[config.mk]
export PLATFORM = ihp-sg13g2
export DESIGN_NAME = clocks
export DESIGN_NICKNAME = d
export VERILOG_FILES = /design/src/rtl/clocks.sv
export SDC_FILE = /design/constraint.sdc
export NUM_CORES = 1
export LEC_CHECK = 0
export ABC_AREA = 1
export ABC_CLOCK_PERIOD_IN_PS = 1700
export BUFFER_PORTS_ARGS = -buffer_cell sg13g2_buf_2
export CAP_MARGIN = 15
export CELL_PAD_IN_SITES_DETAIL_PLACEMENT = 0
export CELL_PAD_IN_SITES_GLOBAL_PLACEMENT = 1
export CORE_ASPECT_RATIO = 1.1
export CORE_MARGIN = 20
export CORE_UTILIZATION = 46
export DETAILED_ROUTE_END_ITERATION = 16
export HOLD_SLACK_MARGIN = 0.02
export PLACE_DENSITY = 0.79
export SLEW_MARGIN = 25
export SYNTH_ARGS = -nofsm -noshare
export SYNTH_HDL_FRONTEND = slang
export SYNTH_SLANG_ARGS = --single-unit
[constraint.sdc]
create_clock -name clk -period 1.7 [get_ports clk]
set_input_delay 0.34 -clock clk [delete_from_list [all_inputs] [get_ports clk]]
set_output_delay 0.34 -clock clk [all_outputs]
set_load 0.01 [all_outputs]
[src/rtl/clocks.sv]
// Clock and tick generator.
// - Behavioural PLL stand-in: lock counter raises pll_locked after
//   LOCK_CYCLES+1 edges, then pll_outclk_0 toggles every PCLK_HALF edges.
// - Free-running microsecond / millisecond tick pulses (us_tck, ms_tck).
// Optional build macro: CLOCKS_LOCK_GATE_EN
//   defined   -> tick counters run only while pll_locked is high
//   undefined -> tick counters run on every edge after reset release
module clocks #(
  parameter logic [5:0]  US          = 6'd50,
  parameter logic [15:0] MS          = 16'd50000,
  parameter logic [7:0]  LOCK_CYCLES = 8'd4,
  parameter logic [3:0]  PCLK_HALF   = 4'd1
) (
  input  logic clk,
  input  logic rst,
  output logic pll_locked,
  output logic pll_outclk_0,
  output logic us_tck,
  output logic ms_tck
);

  // Terminal counts. A period of 0 or 1 collapses to "wrap every edge",
  // which keeps the tick permanently high; PCLK_HALF=0 behaves as 1.
  localparam logic [5:0]  US_LAST   = (US <= 6'd1)  ? 6'd0  : US - 6'd1;
  localparam logic [15:0] MS_LAST   = (MS <= 16'd1) ? 16'd0 : MS - 16'd1;
  localparam logic [3:0]  HALF_LAST = (PCLK_HALF == 4'd0) ? 4'd0 : PCLK_HALF - 4'd1;

  logic [7:0]  lock_cnt_reg;
  logic        locked_reg;
  logic [3:0]  half_cnt_reg;
  logic        outclk_reg;
  logic [5:0]  us_cnt_reg;
  logic        us_tck_reg;
  logic [15:0] ms_cnt_reg;
  logic        ms_tck_reg;
  logic        tick_en;

  // Tick counters either wait for lock or run straight out of reset.
`ifdef CLOCKS_LOCK_GATE_EN
  assign tick_en = locked_reg;
`else
  assign tick_en = 1'b1;
`endif

  // Lock counter: counts edges from reset release until it reaches LOCK_CYCLES,
  // then freezes and holds pll_locked high until the next reset.
  always_ff @(posedge clk or negedge rst) begin
    if (!rst) begin
      lock_cnt_reg <= 8'd0;
      locked_reg   <= 1'b0;
    end else if (!locked_reg) begin
      if (lock_cnt_reg == LOCK_CYCLES) begin
        locked_reg <= 1'b1;
      end else begin
        lock_cnt_reg <= lock_cnt_reg + 8'd1;
      end
    end
  end

  // Pixel clock: held low until lock, then a registered 50% duty toggle
  // every PCLK_HALF edges.
  always_ff @(posedge clk or negedge rst) begin
    if (!rst) begin
      half_cnt_reg <= 4'd0;
      outclk_reg   <= 1'b0;
    end else if (!locked_reg) begin
      half_cnt_reg <= 4'd0;
      outclk_reg   <= 1'b0;
    end else if (half_cnt_reg == HALF_LAST) begin
      half_cnt_reg <= 4'd0;
      outclk_reg   <= ~outclk_reg;
    end else begin
      half_cnt_reg <= half_cnt_reg + 4'd1;
    end
  end

  // Microsecond tick: wraps at US-1 and pulses for the cycle after the wrap.
  always_ff @(posedge clk or negedge rst) begin
    if (!rst) begin
      us_cnt_reg <= 6'd0;
      us_tck_reg <= 1'b0;
    end else if (!tick_en) begin
      us_cnt_reg <= 6'd0;
      us_tck_reg <= 1'b0;
    end else if (us_cnt_reg == US_LAST) begin
      us_cnt_reg <= 6'd0;
      us_tck_reg <= 1'b1;
    end else begin
      us_cnt_reg <= us_cnt_reg + 6'd1;
      us_tck_reg <= 1'b0;
    end
  end

  // Millisecond tick: same scheme against MS-1, independent of the us counter.
  always_ff @(posedge clk or negedge rst) begin
    if (!rst) begin
      ms_cnt_reg <= 16'd0;
      ms_tck_reg <= 1'b0;
    end else if (!tick_en) begin
      ms_cnt_reg <= 16'd0;
      ms_tck_reg <= 1'b0;
    end else if (ms_cnt_reg == MS_LAST) begin
      ms_cnt_reg <= 16'd0;
      ms_tck_reg <= 1'b1;
    end else begin
      ms_cnt_reg <= ms_cnt_reg + 16'd1;
      ms_tck_reg <= 1'b0;
    end
  end

  assign pll_locked   = locked_reg;
  assign pll_outclk_0 = outclk_reg;
  assign us_tck       = us_tck_reg;
  assign ms_tck       = ms_tck_reg;

endmodule

== Word level (Yosys, flattened, before mapping) ==
Cells that the tools add are included.
Word-level totals
  register bits: 38
  input port bits: 2
  output and inout bits: 4
Cells by class
  add/sub/neg operators: 4
  eq/ne operators: 4
  multiplexer cells: 10
  bitwise logic cells: 3
  reduce and logical (&&, ||, !) cells: 2
Operators with widths (number)
  adder 16 x 1 -> 16 bit (second input constant): 1
  equality test 16 bit (second input constant): 1
  2-to-1 mux 16 bit: 1
  adder 8 x 1 -> 8 bit (second input constant): 1
  equality test 8 x 3 -> 1 bit (second input constant): 1
  2-to-1 mux 4 bit: 2
  adder 6 x 1 -> 6 bit (second input constant): 1
  equality test 6 bit (second input constant): 1
  2-to-1 mux 1 bit: 6
  2-to-1 mux 6 bit: 1
  adder 4 x 1 -> 4 bit (second input constant): 1
  logical NOT 4 bit: 1
  inverter 1 bit: 3
  inequality test 2 x 1 -> 1 bit (second input constant): 1
  AND reduction 2 bit: 1

== Logic depth before layout (Yosys ltp) ==
Gate-level depths: netlist of run 1.
  depth in word-level cells: 3
  depth in mapped cells: 11

== Least setup slack after synthesis of run 1 ==
OpenSTA, ideal clock, no wires.
  path type: register to register
  start: register ms_cnt_reg[0]
  end: register ms_cnt_reg[15]
  library setup time: 0.117 ns
  arrival: 1.282 ns
  required time: 1.583 ns
  slack: 0.301 ns
  cell stages (with the launch flop): 11
  path buffers: 0
  cell sequence: dfrbpq_1 -> nand2_2 -> nor3_2 -> nand4_1 -> nor3_2 -> nand3_1 -> nor3_2 -> nand3_1 -> inv_2 -> nand2_2 -> nand2_2
Between the ends
  cells in the longest elaborated chain, start to end: 2
  elaborated cells between the ends (all ways): 3
Ends and longest elaborated chain
  from (decl): RTL line 34  | logic [15:0] ms_cnt_reg;
  from (signal assigned): RTL line 106  | ms_cnt_reg <= ms_cnt_reg + 16'd1;
  adder 16 x 1 -> 16 bit or equality test 16 bit (tied branches): RTL line 106, 102
  2-to-1 mux 16 bit (*): RTL line 102  | end else if (ms_cnt_reg == MS_LAST) begin
Mark *: on every way between the ends. The rest lies on a longest branch, timed or not.
A chain may end at the register's enable or synchronous reset.

== Worst setup path in the final report of run 1 ==
Same ends and word-level chain as after synthesis.

==> qor.txt, run 1 <==
Worst path top cell family by delay: simple AND/OR/NAND/NOR gates
Layout Skew: 0.00298 ns
Clock network fraction of design power: 24.4%
Worst skew pair latency: 0.22 ns
Grt total ovfl: 0
Part of the cycle the worst path needs: 89.8%
Maxcap violations: 0
GRT Total Usage: 3.56%
Residual DRC count: 0
Core area: 5940 um^2
TritonCTS clock tree: done
WP data arrival: 1.63 ns
Die W: 115 um
Port bufs: 5
Setup TNS: 0 ns
F_max: 655 MHz
CP Buf/Inv Count: 1
WS Path Type: flop to flop
Row count: 21
Drt wl/cell: 19.1 um
Total vias in the final route: 1049
First-pass GRT wire length: 5710 um
Sequential share of power: 74.7%
Via density: 5.89
Share of layout cells above drive strength 1: 12.4%
Sw Pwr: 0.200 mW
Pin count of the biggest net entering global routing: 9
Initial Util: 48.2%
Power Internal: 1.38 mW
Vias in the first global route: 1059
Dpl ws: 0.109 ns
PnR worst setup slack: 0.174 ns
Post-synth cell types: 17
DP HPWL: 2510 um
CP Data Required Time: 1.80 ns
RSZ-0062 raised after global routing: no
Syn_nets: 151
Hold_ws: 0.276 ns
Antenna cells: 0
1st-pass router iterations: 4
Relative slew slack: 90.7%
Final hold vios: 0
Fill cells: 317
Max-fanout violation count: 0
CP Cell Sequence: nand2_2 -> nor3_2 -> nand4_1 -> nor3_2 -> nand3_1 -> nor3_2 -> nand3_1 -> inv_2 -> nand2_2 -> nand2_2
Num Clock Sinks: 38
Largest fanout on the critical path: 5
Min Tclk post-route: 1.53 ns
Syn. warnings: 1
Worst VDD drop: 0.00179 V
Setup crit start kind: flop
#FFs+latches synth: 38
Reg clk slew, reported paths: 0.04 ns
Slew @ Worst Pin: 0.233 ns
DIE AREA: 14200 um^2
Nets: 180
Tot Pwr: 1.58 mW
Final setup fails: 0
Hold/Removal Path Class: flop to flop
Final wirelength: 3400 um
Pwr Density: 503 nW/um^2
Crit-path max cell delay: 0.21 ns
Clock buffer depth: 2
Status: completed
Cells after Synth: 149
CP endpoint kind: flop
H-tree depth: 3
Die Ht: 123 um
DRT iter0 DRCs: 23
Clock buffer count from CTS: 9
Area grow syn2layout: 9.87%
Comb pwr share: 0.9%
Max FFs per register: 16
Slowest cell on the critical path: dfrbpq_1
Remaining antenna violation count: 0
Antenna violations before repair: 0
Lkg Pwr: 192 nW
Routability cong.: 0.466
Sw Share: 12.6%
Top Ports: 6
Seq/Total Area, Yosys: 64.9%
Syn_area_per_cell: 19.2 um^2
Slew Viols, Final: 0
Well tap count: 0
Root Buffer: buf_4
Cell Area, Synth: 2870 um^2
path summary, 6_finish.rpt:
path / from / to / slack (ns) / depth (start not counted)
hold / removal: us_cnt_reg[0] / us_cnt_reg[0] / 0.28 / 1
setup / recovery: ms_cnt_reg[0] / ms_cnt_reg[15] / 0.17 / 10
hold reg to reg: us_cnt_reg[0] / us_cnt_reg[0] / 0.28 / 1
setup reg to reg: ms_cnt_reg[0] / ms_cnt_reg[15] / 0.17 / 10
max in group asynchronous: rst / ms_cnt_reg[5] / 0.95 / 3
min in group asynchronous: rst / ms_cnt_reg[15] / 0.36 / 1
power by group through the flow:
stage | Combinational, mW | Clock (mW) | Sequential, mW
floorplan | 0.0000127 | 0 | 1.20
global placement | 0.0143 | 0 | 1.20
detailed placement | 0.0147 | 0 | 1.20
CTS | 0.0146 | 0.398 | 1.18
global route | 0.0157 | 0.430 | 1.18
finish | 0.0142 | 0.386 | 1.18
logic make-up (layout without fill, tap and decap cells):
| family | count (synthesis) | count (layout) | synth area share (%) |
|---|---|---|---|
| XOR/XNOR | 16 | 16 | 8.10 |
| flip-flops | 38 | 38 | 64.9 |
| AND/OR/NAND/NOR | 62 | 62 | 19.6 |
| AO/OA/AOI/OAI | 8 | 8 | 2.53 |
| buffers and inverters | 25 | 54 | 4.81 |
layer usage:
metal	wire length, um	GRT usage (%)	up-vias
Metal5	0	0	-
Metal2	1940	8.98	480
Metal1	-	-	563
Metal3	1450	5.69	6
Metal4	11	0	0
synthesized netlist by cell type:
master / number / area share (%)
nand2_1: 11 / 2.8
nand4_1: 3 / 1.1
inv_2: 1 / 0.25
inv_1: 24 / 4.6
xnor2_1: 10 / 5.1
nand3_1: 4 / 1.3
nor2_1: 10 / 2.5
a21oi_1: 4 / 1.3
nor3_1: 17 / 5.4
and2_1: 1 / 0.32
dfrbpq_1: 38 / 65
nor3_2: 3 / 1.7
nand2_2: 3 / 1.1
xor2_1: 6 / 3.0
nor4_1: 3 / 1.1
o21ai_1: 4 / 1.3
nor2b_1: 7 / 2.2
final cells by class:
class / instances / area (um^2) / area share (%)
multi-input combinational: 86 / 867 / 27.5
timing repair buffer: 18 / 142 / 4.49
sequential: 38 / 1860 / 59.1
clock buffer: 9 / 131 / 4.15
clock inverter: 2 / 10.9 / 0.346
inverter: 25 / 138 / 4.38
what timing repair did:
action                                  in CTS  in global routing
hold buffers                                 0                  0
setup buffers                                0                  8
endpoints found under the hold margin        0                  0
resized for setup                            0                  0
endpoints found under the setup margin       0                  2
cell usage in the layout, fill, tap and decap left out:
cell / synthesis / final
a21oi_1: 4 / 4
and2_1: 1 / 1
buf_1: 0 / 12
buf_2: 0 / 6
buf_4: 0 / 9
dfrbpq_1: 38 / 38
inv_1: 24 / 26
inv_2: 1 / 1
nand2_1: 11 / 11
nand2_2: 3 / 3
nand3_1: 4 / 4
nand4_1: 3 / 3
nor2_1: 10 / 10
nor2b_1: 7 / 7
nor3_1: 17 / 17
nor3_2: 3 / 3
nor4_1: 3 / 3
o21ai_1: 4 / 4
xnor2_1: 10 / 10
xor2_1: 6 / 6
per-stage QoR:
step,util (%),area (um^2),cells
6_report,53.0,3150,178
5_1_grt,53.0,3150,178
4_1_cts,52.0,3090,170
3_5_place_dp,49.6,2950,159
3_3_place_gp,49.6,2950,159
2_1_floorplan,-,2870,149
worst register-to-register path, delay by kind of cell, from the launching register on:
| kind | cells | stage delay (ns) |
|---|---|---|
| simple gates | 9 | 1.14 |
| flops | 1 | 0.21 |
| buf+inv | 1 | 0.06 |
No activity file was read; power rests on OpenSTA's default activity.
==> run 2: changes to the inputs <==
--- a/config.mk
+++ b/config.mk
@@ -13,10 +13,10 @@
 export CELL_PAD_IN_SITES_GLOBAL_PLACEMENT = 1
 export CORE_ASPECT_RATIO = 1.1
 export CORE_MARGIN = 20
-export CORE_UTILIZATION = 46
+export CORE_UTILIZATION = 49
 export DETAILED_ROUTE_END_ITERATION = 16
 export HOLD_SLACK_MARGIN = 0.02
-export PLACE_DENSITY = 0.79
+export PLACE_DENSITY = 0.83
 export SLEW_MARGIN = 25
 export SYNTH_ARGS = -nofsm -noshare
 export SYNTH_HDL_FRONTEND = slang
==> run 2 against run 1 <==
Against the previous run:
- routed wire length down 1.1%
- clock skew about the same
- hold slack worse by 0.0051 ns
- worst setup slack worse by 0.053 ns
- clock-buffer cell count unchanged
- die area down 4.1%
- largest cell class unchanged
- critical endpoint unchanged
==> qor.txt, run 2 (same netlist as run 1, synthesis figures left out) <==
Status: completed
Pin count of the biggest net entering global routing: 9
Slew @ Worst Pin: 0.232 ns
Lkg Pwr: 165 nW
Die W: 113 um
First-pass GRT wire length: 5750 um
Port bufs: 5
Final wirelength: 3360 um
Initial Util: 52.3%
CP endpoint kind: flop
Setup crit start kind: flop
Hold Crit Depth: 1
H-tree depth: 3
Slew Viols, Final: 0
R2R cell count: 10
Routability cong.: 0.464
1st-pass router iterations: 4
Well tap count: 0
Final setup fails: 0
Vias in the first global route: 1054
Maxcap violations: 0
Total vias in the final route: 988
Min Tclk post-route: 1.58 ns
Top Ports: 6
Drt wl/cell: 19.3 um
Core area: 5480 um^2
Crit-path max cell delay: 0.23 ns
Antenna cells: 0
Root Buffer: buf_4
Layout Skew: 0.00291 ns
Placed Area: 2950 um^2
DP HPWL: 2500 um
Hold/Removal Path Class: flop to flop
Antenna violations before repair: 0
Area grow syn2layout: 8.80%
Remaining antenna violation count: 0
Clock buffer count from CTS: 9
WP data arrival: 1.68 ns
Setup TNS: 0 ns
GRT Total Usage: 3.92%
Final Cell Area: 3120 um^2
Final hold vios: 0
Nets: 176
DRT iter0 DRCs: 28
Hold_ws: 0.271 ns
Reg clk slew, reported paths: 0.04 ns
Max FFs per register: 16
CP Data Required Time: 1.80 ns
DIE AREA: 13600 um^2
Grt total ovfl: 0
Relative slew slack: 90.8%
Most common cell after layout, fill and taps aside: dfrbpq_1
CP Cell Sequence: nand2_2 -> nor3_2 -> nand4_1 -> nor3_2 -> nand3_1 -> nor3_2 -> nand3_1 -> inv_2 -> nand2_2 -> nand2_2
Num Clock Sinks: 38
Placed cells: 159
RSZ-0062 raised after global routing: no
Slowest cell on the critical path: nand4_1
Commonest cells after routing, fill and taps aside: dfrbpq_1 (38), inv_1 (26), nor3_1 (17)
Via density: 5.68
Die Ht: 120 um
Worst VDD drop: 0.00337 V
Share of layout cells above drive strength 1: 12.1%
Pwr Density: 507 nW/um^2
WS Path Type: flop to flop
TritonCTS clock tree: done
Row count: 20
Layout Cells excl Fill: 174
Worst skew pair latency: 0.22 ns
Clock buffer depth: 2
F_max: 633 MHz
Part of the cycle the worst path needs: 92.9%
Residual DRC count: 0
Largest fanout on the critical path: 5
Max-fanout violation count: 0
[run 2: cell count changes in the layout (fill, tap and decap cells not counted), sizes merged]
| cell | previous run | this run |
|---|---|---|
| buf | 27 | 23 |
[run 2: final timing paths]
path / endpoint / start / slack, ns
min in group asynchronous: ms_cnt_reg[1] / rst / 0.37
max in group asynchronous: ms_cnt_reg[11] / rst / 1.04
worst min-delay path: us_cnt_reg[0] / us_cnt_reg[0] / 0.27
worst max-delay path: ms_cnt_reg[15] / ms_cnt_reg[0] / 0.12
worst max register to register: ms_cnt_reg[15] / ms_cnt_reg[0] / 0.12
worst min register to register: us_cnt_reg[0] / us_cnt_reg[0] / 0.27
[run 2: area by class of cell]
| type | count | area [um^2] |
|---|---|---|
| Clock buffer | 9 | 131 |
| Clock inverter | 2 | 10.9 |
| Fill cell | 277 | 2360 |
| Inverter | 25 | 138 |
| Multi-Input combinational cell | 86 | 867 |
| Sequential cell | 38 | 1860 |
| Timing Repair Buffer | 14 | 111 |
[run 2: repair_timing]
action / CTS / global route
setup endpoints to repair: 0 / 2
resized for setup: 0 / 0
setup buffers: 0 / 4
hold buffers: 0 / 0
[run 2: critical path, delay by kind of cell, from the launching register on]
| kind | cells | cell delay [ns] |
|---|---|---|
| AND/OR/NAND/NOR | 9 | 1.19 |
| flip-flops | 1 | 0.21 |
| buffers and inverters | 1 | 0.06 |
[run 2: report_power, final]
group | switching [mW] | internal (mW) | total [mW]
logic | 0.0116 | 0.00236 | 0.0140
registers | 0 | 1.18 | 1.18
clock network | 0.186 | 0.197 | 0.384
total | 0.198 | 1.38 | 1.58
[run 2: layer usage]
metal   vias up  global-route usage (%)  wire, um
Metal5        -                       0         0
Metal4        0                       0        26
Metal3        8                    5.93      1430
Metal2      426                    10.3      1910
Metal1      554                       -         -
[run 2: through the flow]
step	util [%]	setup slack (ns)	total power, mW
after CTS	56.4	0.0860	1.59
after global routing	56.9	0.0109	1.63
after detailed placement	53.8	0.103	1.21
after floorplan	-	0.301	1.20
after global placement	53.8	0.191	1.21
final	56.9	0.121	1.58
==> run 3: changes to the inputs <==
--- a/config.mk
+++ b/config.mk
@@ -5,7 +5,6 @@
 export SDC_FILE = /design/constraint.sdc
 export NUM_CORES = 1
 export LEC_CHECK = 0
-export ABC_AREA = 1
 export ABC_CLOCK_PERIOD_IN_PS = 1700
 export BUFFER_PORTS_ARGS = -buffer_cell sg13g2_buf_2
 export CAP_MARGIN = 15
@@ -13,10 +12,10 @@
 export CELL_PAD_IN_SITES_GLOBAL_PLACEMENT = 1
 export CORE_ASPECT_RATIO = 1.1
 export CORE_MARGIN = 20
-export CORE_UTILIZATION = 49
+export CORE_UTILIZATION = 50
 export DETAILED_ROUTE_END_ITERATION = 16
 export HOLD_SLACK_MARGIN = 0.02
-export PLACE_DENSITY = 0.83
+export PLACE_DENSITY = 0.84
 export SLEW_MARGIN = 25
 export SYNTH_ARGS = -nofsm -noshare
 export SYNTH_HDL_FRONTEND = slang
==> run 3 against run 2 <==
Against the previous run:
- utilization increased by 1.0 points
- critical path type unchanged
- area after synthesis up 3.7%
- clock power hardly changed
- synthesized cell count fell by 3.4%
- sequential power about the same
- design area grew 2.5%
- final cell count shrank 5.2%
- worst setup slack better by 0.37 ns
- flip-flop and latch count unchanged
- critical path depth decreased by 6
- die area up 1.0%
- largest power group unchanged
- global-route usage is 0.15 points higher
==> qor.txt, run 3 <==
H-tree depth: 3
F_max: 828 MHz
CP Data Required Time: 1.79 ns
Remaining antenna violation count: 0
Total vias in the final route: 1045
CP endpoint kind: flop
GRT Total Usage: 4.07%
Final setup fails: 0
Die Ht: 121 um
Worst VDD drop: 0.00224 V
CP Cell Sequence: and4_2 -> nand4_1 -> nor3_1 -> xnor2_1
Initial Util: 53.9%
WP data arrival: 1.30 ns
Maxcap violations: 0
Post-synth top cells: dfrbpq_1 (38), xnor2_1 (20), nor2_1 (14)
Relative slew slack: 88.1%
Via density: 6.33
PnR worst setup slack: 0.493 ns
First-pass GRT wire length: 5960 um
Pin count of the biggest net entering global routing: 9
Root Buffer: buf_4
Row count: 20
Vias in the first global route: 1109
Antenna cells: 0
Hold/Removal Path Class: flop to flop
CTS resizes: 0
Area grow syn2layout: 7.57%
Share of layout cells above drive strength 1: 10.3%
Top-area cell type share of the netlist area: 62.6%
TritonCTS clock tree: done
Multi-input gate area: 1070 um^2
Post-CTS Setup Bufs: 0
Metal4 Usage GRT: 0%
Placed cells: 154
Num Clock Sinks: 38
Dpl ws: 0.518 ns
Grt total ovfl: 0
Syn_nets: 146
Core area: 5520 um^2
Post-synth cell types: 22
Cells after Synth: 144
Die W: 114 um
Seq/Total Area, Yosys: 62.6%
Pwr Density: 496 nW/um^2
Largest fanout on the critical path: 6
Worst skew pair latency: 0.22 ns
Residual DRC count: 0
Nets: 167
Commonest cells after routing, fill and taps aside: dfrbpq_1 (38), xnor2_1 (20), nor2_1 (14)
Clock buffer depth: 2
Layout Cells excl Fill: 165
Max FFs per register: 16
Slowest cell on the critical path: nand4_1
RSZ-0062 raised after global routing: no
Slew Viols, Final: 0
Reg clk slew, reported paths: 0.04 ns
Lkg Pwr: 163 nW
Status: completed
Max-fanout violation count: 0
Top Ports: 6
Setup TNS: 0 ns
1st-pass router iterations: 4
Drt wl/cell: 21.3 um
Final hold vios: 0
Min Tclk post-route: 1.21 ns
Placed Area: 3060 um^2
Final wirelength: 3520 um
Most common cell after layout, fill and taps aside: dfrbpq_1
Register area: 1860 um^2
DIE AREA: 13700 um^2
Part of the cycle the worst path needs: 71.0%
Routability cong.: 0.464
Hold buffers post-CTS: 0
Final Cell Area: 3200 um^2
DRT iter0 DRCs: 62
Layout Skew: 0.00412 ns
Antenna violations before repair: 0
Syn_area_per_cell: 20.6 um^2
#FFs+latches synth: 38
Metal2 Usage GRT: 10.4%
Grt Metal3 use: 6.36%
Setup crit start kind: flop
Ranking of synthesized cells by area: dfrbpq_1 (63%), xnor2_1 (9.8%), xor2_1 (3.9%)
Count leader, synth: dfrbpq_1
Port bufs: 5
Busiest grt layer: Metal2
Clock buffer count from CTS: 9
Well tap count: 0
Predominant post-synthesis flop cell: dfrbpq_1
Syn. warnings: 1
Slew @ Worst Pin: 0.299 ns
Cell Area, Synth: 2970 um^2
DP HPWL: 2550 um
WS Path Type: flop to flop
Post-synth top area cell: dfrbpq_1
Fill cells: 275
Crit-path max cell delay: 0.29 ns
==> run 3: power breakdown <==
| part | internal [mW] | switching, mW |
|---|---|---|
| Combinational | 0.00260 | 0.0115 |
| Sequential | 1.18 | 0 |
| Clock | 0.197 | 0.189 |
==> run 3: cell families (layout without fill, tap and decap cells) <==
family | after synthesis | count (layout) | synth area share (%)
AO/OA/AOI/OAI | 9 | 9 | 3.23
XOR/XNOR | 28 | 28 | 13.7
buffers and inverters | 8 | 29 | 1.47
flip-flops | 38 | 38 | 62.6
multiplexers | 1 | 1 | 0.611
AND/OR/NAND/NOR | 60 | 60 | 18.4
==> run 3: per-layer routing <==
| layer | wire [um] | vias to the layer above |
|---|---|---|
| Metal5 | 0 | - |
| Metal2 | 1990 | 467 |
| Metal1 | - | 561 |
| Metal3 | 1470 | 17 |
| Metal4 | 54 | 0 |
==> run 3: stage by stage <==
step / total power [mW] / hold WS, ns / util [%]
2_1_floorplan: 1.20 / 0.260 / -
4_1_cts: 1.60 / 0.287 / 58.0
5_1_grt: 1.63 / 0.301 / 58.0
6_report: 1.58 / 0.285 / 58.0
3_5_place_dp: 1.21 / 0.273 / 55.4
3_3_place_gp: 1.21 / 0.272 / 55.4
==> run 3: final cells by class <==
type                            count  share of cell area (%)
Sequential cell                    38                    58.2
Multi-Input combinational cell     98                    33.4
Clock buffer                        9                    4.09
Timing Repair Buffer               10                    2.61
Inverter                            8                    1.36
Clock inverter                      2                   0.341
==> run 3: worst paths after layout <==
| path | startpoint | end | slack [ns] | depth (start not counted) |
|---|---|---|---|---|
| worst min register to register | lock_cnt_reg[7] | lock_cnt_reg[7] | 0.28 | 1 |
| worst max-delay path | ms_cnt_reg[0] | ms_cnt_reg[12] | 0.49 | 4 |
| min in group asynchronous | rst | ms_cnt_reg[0] | 0.35 | 1 |
| max in group asynchronous | rst | pll_outclk_0 | 0.89 | 3 |
| worst min-delay path | lock_cnt_reg[7] | lock_cnt_reg[7] | 0.28 | 1 |
| worst max register to register | ms_cnt_reg[0] | ms_cnt_reg[12] | 0.49 | 4 |
==> run 3: critical path: cells and delay by family, from the launching register on <==
kind	cells	cell delay, ns
xor+xnor	1	0.12
simple gates	3	0.71
flops	1	0.24
